--- src/rtl/dot_product_pkg.sv ---
// Shared constants and the result-narrowing helper for the streaming dot-product operator.
package dot_product_pkg;

  localparam logic [1:0] ACCUM = 2'd0;
  localparam logic [1:0] DRAIN = 2'd1;
  localparam logic [1:0] EMIT  = 2'd2;

  localparam int MAX_ACC_W = 128;
  localparam int MAX_OUT_W = 64;

  // Returns {ovf, result}; only the low out_w bits of result are meaningful.
  function automatic logic [MAX_OUT_W:0] sat_trunc(input logic signed [MAX_ACC_W-1:0] acc,
                                                   input int unsigned out_w,
                                                   input logic sat_en);
    logic signed [MAX_ACC_W-1:0] max_v;
    logic signed [MAX_ACC_W-1:0] min_v;
    logic [MAX_OUT_W-1:0]        res;
    logic                        ovf;
    max_v = (MAX_ACC_W'(1) << (out_w - 1)) - MAX_ACC_W'(1);
    min_v = ~max_v;
    ovf   = (acc > max_v) || (acc < min_v);
    res   = acc[MAX_OUT_W-1:0];
    if (sat_en && ovf) begin
      res = (acc > max_v) ? max_v[MAX_OUT_W-1:0] : min_v[MAX_OUT_W-1:0];
    end
    return {ovf, res};
  endfunction

endpackage

--- src/rtl/dot_product_stream_mac.sv ---
// Registered signed multiply followed by a sign-extending accumulator with clear.
module dot_mac_stage #(
  parameter int DATA_W = 32,
  parameter int ACC_W  = 72
) (
  input  logic              clk,
  input  logic              rst,
  input  logic              clear,
  input  logic              in_fire,
  input  logic [DATA_W-1:0] a,
  input  logic [DATA_W-1:0] b,
  output logic [ACC_W-1:0]  acc,
  output logic              prod_v
);

  logic signed [2*DATA_W-1:0] prod_q, prod_d;
  logic                       prod_v_q, prod_v_d;
  logic signed [ACC_W-1:0]    acc_q, acc_d;

  always_comb begin
    prod_d   = prod_q;
    prod_v_d = in_fire;
    acc_d    = acc_q + (prod_v_q ? ACC_W'(prod_q) : '0);
    if (in_fire) begin
      prod_d = (2*DATA_W)'($signed(a)) * (2*DATA_W)'($signed(b));
    end
    // Clear only happens on the exit cycle, when no product can be in flight.
    if (clear) begin
      acc_d    = '0;
      prod_v_d = 1'b0;
    end
  end

  always_ff @(posedge clk) begin
    if (rst) begin
      prod_q   <= '0;
      prod_v_q <= 1'b0;
      acc_q    <= '0;
    end else begin
      prod_q   <= prod_d;
      prod_v_q <= prod_v_d;
      acc_q    <= acc_d;
    end
  end

  assign acc    = acc_q;
  assign prod_v = prod_v_q;

endmodule

--- src/rtl/dot_product_stream.sv ---
// Joins two signed element streams, accumulates VEC_LEN products and hands the
// narrowed result plus a {ovf, seq} status word to two independent output handshakes.
module dot_product_stream
  import dot_product_pkg::*;
#(
  parameter int DATA_W  = 32,
  parameter int OUT_W   = 32,
  parameter int VEC_LEN = 3,
  parameter int ACC_W   = 72,
  parameter bit SAT_EN  = 1'b1
) (
  input  logic              ap_clk,
  input  logic              ap_rst,
  input  logic              ap_start,
  output logic              ap_idle,
  output logic              ap_done,
  output logic              ap_ready,
  input  logic [DATA_W-1:0] Input_1_V_V,
  input  logic              Input_1_V_V_ap_vld,
  output logic              Input_1_V_V_ap_ack,
  input  logic [DATA_W-1:0] Input_2_V_V,
  input  logic              Input_2_V_V_ap_vld,
  output logic              Input_2_V_V_ap_ack,
  output logic [OUT_W-1:0]  Output_1_V_V,
  output logic              Output_1_V_V_ap_vld,
  input  logic              Output_1_V_V_ap_ack,
  output logic [OUT_W-1:0]  Output_2_V_V,
  output logic              Output_2_V_V_ap_vld,
  input  logic              Output_2_V_V_ap_ack
);

  localparam int               CNT_W    = $clog2(VEC_LEN + 1);
  localparam logic [CNT_W-1:0] LAST_IDX = CNT_W'(VEC_LEN - 1);

  if (ACC_W < 2*DATA_W + $clog2(VEC_LEN)) begin : g_bad_acc_w
    $error("dot_product_stream: ACC_W too narrow for DATA_W/VEC_LEN");
  end
  if (VEC_LEN < 1 || ACC_W > MAX_ACC_W || OUT_W > MAX_OUT_W || OUT_W < 2) begin : g_bad_params
    $error("dot_product_stream: unsupported VEC_LEN/ACC_W/OUT_W");
  end

  logic [1:0]       state_q, state_d;
  logic [CNT_W-1:0] count_q, count_d;
  logic [OUT_W-2:0] seq_q, seq_d;
  logic             o1_vld_q, o1_vld_d;
  logic             o2_vld_q, o2_vld_d;

  logic                        in_fire;
  logic                        o1_done;
  logic                        o2_done;
  logic                        emit_exit;
  logic                        prod_v;
  logic [ACC_W-1:0]            acc;
  logic signed [MAX_ACC_W-1:0] acc_ext;
  logic [MAX_OUT_W:0]          sat_word;
  logic                        unused_sat_hi;

  assign in_fire   = (state_q == ACCUM) & ap_start & Input_1_V_V_ap_vld
                   & Input_2_V_V_ap_vld & ~ap_rst;
  assign o1_done   = ~o1_vld_q | Output_1_V_V_ap_ack;
  assign o2_done   = ~o2_vld_q | Output_2_V_V_ap_ack;
  assign emit_exit = (state_q == EMIT) & o1_done & o2_done & ~ap_rst;

  always_comb begin
    state_d  = state_q;
    count_d  = count_q;
    seq_d    = seq_q;
    o1_vld_d = o1_vld_q;
    o2_vld_d = o2_vld_q;
    case (state_q)
      ACCUM: begin
        if (in_fire) begin
          count_d = count_q + CNT_W'(1);
          if (count_q == LAST_IDX) state_d = DRAIN;
        end
      end
      DRAIN: begin
        state_d  = EMIT;
        o1_vld_d = 1'b1;
        o2_vld_d = 1'b1;
      end
      EMIT: begin
        if (o1_vld_q && Output_1_V_V_ap_ack) o1_vld_d = 1'b0;
        if (o2_vld_q && Output_2_V_V_ap_ack) o2_vld_d = 1'b0;
        if (emit_exit) begin
          state_d = ACCUM;
          count_d = '0;
          seq_d   = seq_q + 1'b1;
        end
      end
      default: state_d = ACCUM;
    endcase
  end

  always_ff @(posedge ap_clk) begin
    if (ap_rst) begin
      state_q  <= ACCUM;
      count_q  <= '0;
      seq_q    <= '0;
      o1_vld_q <= 1'b0;
      o2_vld_q <= 1'b0;
    end else begin
      state_q  <= state_d;
      count_q  <= count_d;
      seq_q    <= seq_d;
      o1_vld_q <= o1_vld_d;
      o2_vld_q <= o2_vld_d;
    end
  end

  dot_mac_stage #(
    .DATA_W (DATA_W),
    .ACC_W  (ACC_W)
  ) u_mac (
    .clk     (ap_clk),
    .rst     (ap_rst),
    .clear   (emit_exit),
    .in_fire (in_fire),
    .a       (Input_1_V_V),
    .b       (Input_2_V_V),
    .acc     (acc),
    .prod_v  (prod_v)
  );

  // The accumulator is frozen throughout EMIT, so the narrowed result stays stable without a register.
  assign acc_ext       = MAX_ACC_W'($signed(acc));
  assign sat_word      = sat_trunc(acc_ext, OUT_W, SAT_EN);
  assign unused_sat_hi = ^sat_word;

  assign Output_1_V_V        = sat_word[OUT_W-1:0];
  assign Output_2_V_V        = {sat_word[MAX_OUT_W], seq_q};
  assign Output_1_V_V_ap_vld = o1_vld_q;
  assign Output_2_V_V_ap_vld = o2_vld_q;
  assign Input_1_V_V_ap_ack  = in_fire;
  assign Input_2_V_V_ap_ack  = in_fire;
  assign ap_done             = emit_exit;
  assign ap_ready            = emit_exit;
  assign ap_idle             = (state_q == ACCUM) & (count_q == '0) & ~prod_v;

endmodule

--- config.mk ---
export PLATFORM = ihp-sg13g2
export DESIGN_NAME = dot_product_stream
export DESIGN_NICKNAME = d
export VERILOG_FILES = /design/src/rtl/dot_product_pkg.sv /design/src/rtl/dot_product_stream_mac.sv /design/src/rtl/dot_product_stream.sv
export SDC_FILE = /design/constraint.sdc
export NUM_CORES = 2
export LEC_CHECK = 0
export BUFFER_PORTS_ARGS = -buffer_cell sg13g2_buf_4
export CAP_MARGIN = 5
export CELL_PAD_IN_SITES_DETAIL_PLACEMENT = 1
export CELL_PAD_IN_SITES_GLOBAL_PLACEMENT = 2
export CORE_ASPECT_RATIO = 1.2
export CORE_MARGIN = 35
export CORE_UTILIZATION = 41
export CTS_CLUSTER_SIZE = 4
export DETAILED_ROUTE_END_ITERATION = 6
export PLACE_DENSITY = 0.85
export SKIP_CTS_REPAIR_TIMING = 1
export SYNTH_ARGS = -nofsm -noshare
export SYNTH_HDL_FRONTEND = slang
export SYNTH_HIERARCHICAL = 1
export SYNTH_SLANG_ARGS = --single-unit
--- constraint.sdc ---
create_clock -name ap_clk -period 8.1 [get_ports ap_clk]
set_clock_uncertainty 0.15 [all_clocks]
set_input_delay 0.405 -clock ap_clk [delete_from_list [all_inputs] [get_ports ap_clk]]
set_output_delay 0.405 -clock ap_clk [all_outputs]
set_load 0.02 [all_outputs]
==> results.md <==
- Number of distinct library cells after synthesis: 37
- Number of DRC markers in iteration 0: ~4.2k
- Top cells by area, synth: sg13g2_xnor2_1 21%, sg13g2_nand2_1 11%, sg13g2_o21ai_1 8.8%, sg13g2_dfrbpq_1 7.1%, sg13g2_xor2_1 6.8%
- Unrepaired setup endpoints after global routing: false
- Area taken by flip-flops and latches: 0.008524 mm2
- Worst setup timing slack at the placement stage: approximately 0.27 ns
- Metal2 wire length: 172400 um
- Routability cong.: 0.4887
- Pins over their fanout limit: 1
- Kind of end point of the critical path: register
- Wire length of the first global-routing pass: ~470000 um
- Clock slew at reported path FFs: about 0.02 ns
- Antenna Cells: 0
- Total number of vias: 69.63k
- Critical path's largest stage delay: 0.32 ns
- IO Pins: around 140
- H-tree levels: 5
- Crit Path Category: primary input to register
- Type of the tightest min-delay check: register to register
- Number of filler instances in the final layout: between 20k and 25k
- Routed length per instance: 28.10 um
- Post-Layout Cell Count: 10.89k
- Num Clock Sinks: about 170
- Overall die area: 0.3745 mm2
- Maximum clock frequency: approximately 140 MHz
- TritonCTS clock tree: done
- Metal3 WL: ~120000 um
- Maximum Capacitance Violations: 0
- Setup Viol. Count Final: 0
- DRC errors left: 0
- Synth warnings: 4
- Core Footprint: between 0.2 and 0.3 mm2
- Layout cell share with drive strength beyond 1: 0.02379
- Worst max-slew margin expressed relative to the limit: 0.7904
- Global route total overflow: 0
- Top sig layer: Metal5
- Gate Count Post-Synth: between 10k and 15k
- Worst setup slack after layout: 0.8234 ns
- Critical path arrival: about 7.3 ns
- Sequential element share of the synthesized area: 0.07085
- Setup TNS: 0 ns
- Vias in the first global route: slightly below 70k
- Max Fanout on Critical Path: 8
- Width of the die: approximately 560 um
- Mean instance size in the synthesized netlist: about 11 um2
- Violations in the final reports: fanout limit
- Total number of nets in the final design: between 10k and 15k
- Layout area overhead: -2.637%
- Die extent in y: about 660 um
- Number of standard-cell rows in the floorplan: 156
- Transition time of the tightest slew-check pin: ~0.53 ns
- Proportion of netlist area held by the largest area contributor: 0.2081
- Effective utilization at floorplan: 0.4127
- Drt first pass iters: 7
- Total count of max-transition violations in the final report: 0
- Sort of element at the start of the critical path: primary input
- Number of antenna violations at the first check in global routing: 4
- Estimated wirelength of the detail-placed design: ~270000 um
- Synth Register Bits: 174
- Result of the run: complete, but fails checks
- Clock Path Buffers: 3
- CP required: a little over 8 ns
- Area taken by multi-input logic gates: approximately 0.096 mm2
- Number of buffers added on ports: between 100 and 150
- Count of placed standard cells including taps: approximately 11k
- Cell taking the most area after synthesis: sg13g2_xnor2_1
- Total wire length after detailed routing: between 300000 and 400000 um
- Final period utilization: 0.8983
- Number of buffers created by CTS: 49
- Maximum number of pins on one net before global-route repair: 17
- Total track usage: 0.1012
- Hold violation total from the final report: 0
- Via-to-Cell Ratio: ~6.4
- Slowest CP cell: sg13g2_a221oi_1
- Root Driver: sg13g2_buf_16
- Clock latency on the worst-skew pair: around 0.34 ns
- Antenna Violating Nets Remaining: 0
- Synthesized area: approximately 0.12 mm2
- Final worst path period need: around 7.3 ns
- Metal4 Routed Length: between 15000 and 20000 um
- TAP cells: 0
-- registers in the layout, indices dropped and copies added, names as in the netlist --
register / count
count_q: 2
state_q: 2
u_mac/acc: 72
Output_1_V_V_ap_vld: 1
seq_q: 31
Output_2_V_V_ap_vld: 1
u_mac/prod_v: 1
u_mac/prod_q: 64
-- stage by stage --
stage / utilization / area (um2) / hold WS [ns]
global route: 0.4019 / 117200 / 0.02605
floorplan: - / 121600 / 0.1131
finish: 0.4019 / 117200 / 0.1610
detailed placement: 0.3938 / 114800 / 0.1358
global placement: 0.3938 / 114800 / 0.1198
CTS: 0.4016 / 117100 / 0.1295
-- synth_stat cells --
| library cell | n |
|---|---|
| sg13g2_nand2b_1 | 229 |
| sg13g2_nor3_1 | 147 |
| sg13g2_nand3_1 | 223 |
| sg13g2_inv_1 | 268 |
| sg13g2_and4_1 | 39 |
| sg13g2_and3_1 | 51 |
| sg13g2_or3_1 | 59 |
| sg13g2_nor3_2 | 1 |
| sg13g2_mux2_1 | 59 |
| sg13g2_a221oi_1 | 81 |
| sg13g2_nor4_1 | 50 |
| sg13g2_and2_2 | 1 |
| sg13g2_a21o_1 | 258 |
| sg13g2_nand2_2 | 7 |
| sg13g2_tiehi | 2 |
| sg13g2_buf_2 | 199 |
| sg13g2_buf_4 | 158 |
| sg13g2_dlygate4sd2_1 | 1 |
| sg13g2_a21oi_1 | 616 |
| sg13g2_nor4_2 | 5 |
| sg13g2_xor2_1 | 566 |
| sg13g2_a21oi_2 | 9 |
| sg13g2_nor2_1 | 890 |
| sg13g2_nand2_1 | 1799 |
| sg13g2_nor2b_1 | 188 |
| sg13g2_buf_16 | 13 |
| sg13g2_dfrbpq_1 | 174 |
| sg13g2_xnor2_1 | 1725 |
| sg13g2_buf_8 | 148 |
| sg13g2_buf_1 | 867 |
| sg13g2_or2_1 | 247 |
| sg13g2_and2_1 | 309 |
| sg13g2_o21ai_1 | 1164 |
| sg13g2_nand4_1 | 236 |
| sg13g2_or4_1 | 9 |
| sg13g2_nand3b_1 | 37 |
| sg13g2_a22oi_1 | 294 |
-- routing by layer --
metal	vias to the layer above	track usage
Metal5	-	0
Metal4	11	0.008099
Metal3	1860	0.1394
Metal2	32184	0.2701
Metal1	35576	-
-- cells in the final DEF (no fill, tap or decap), types with 282 or more instances in the layout --
master          instances
sg13g2_o21ai_1       1164
sg13g2_a21oi_1        616
sg13g2_xnor2_1       1725
sg13g2_inv_1          282
sg13g2_nand2_1       1799
sg13g2_buf_1          718
sg13g2_xor2_1         566
sg13g2_and2_1         309
sg13g2_a22oi_1        294
sg13g2_nor2_1         890
-- area by class of cell --
cell class,count,share of cell area
multi-input cells,9299,0.8181
flip-flops and latches,174,0.07276
repair buffers,908,0.06628
clock buffers,49,0.01897
inverters,268,0.01245
tie cells,174,0.01078
clock inverters,14,0.0006505
-- critical path: cells and delay by family --
kind | cells | cell delay, ns
AOI/OAI and AO/OA | 17 | 2.66
and+or+nand+nor | 10 | 1.28
xor gates and xnor gates | 10 | 1.73
buffers and inverters | 7 | 1.23
-- final timing paths --
kind | start | endpoint | slack (ns) | cells after the start
max reg2reg | u_mac/acc[1]$_SDFF_PP0_ | u_mac/acc[71]$_SDFF_PP0_ | 1.09 | 38
min | u_mac/prod_q[2]$_SDFFE_PP0P_ | u_mac/prod_q[2]$_SDFFE_PP0P_ | 0.16 | 2
max | Input_2_V_V[2] | u_mac/prod_q[61]$_SDFFE_PP0P_ | 0.82 | 44
min reg2reg | u_mac/prod_q[2]$_SDFFE_PP0P_ | u_mac/prod_q[2]$_SDFFE_PP0P_ | 0.16 | 2
-- cells by family after synthesis --
| kind of cell | synth area share |
|---|---|
| compound gates | 0.1988 |
| mux | 0.008897 |
| xor+xnor | 0.2764 |
| simple gates | 0.3124 |
| other cells | 0.0001206 |
| buf+inv | 0.1325 |
| flops | 0.07085 |
Power is left out: the tool's default activity adds up to more than one toggle a clock period on the data nets, which glitch-free logic cannot reach.
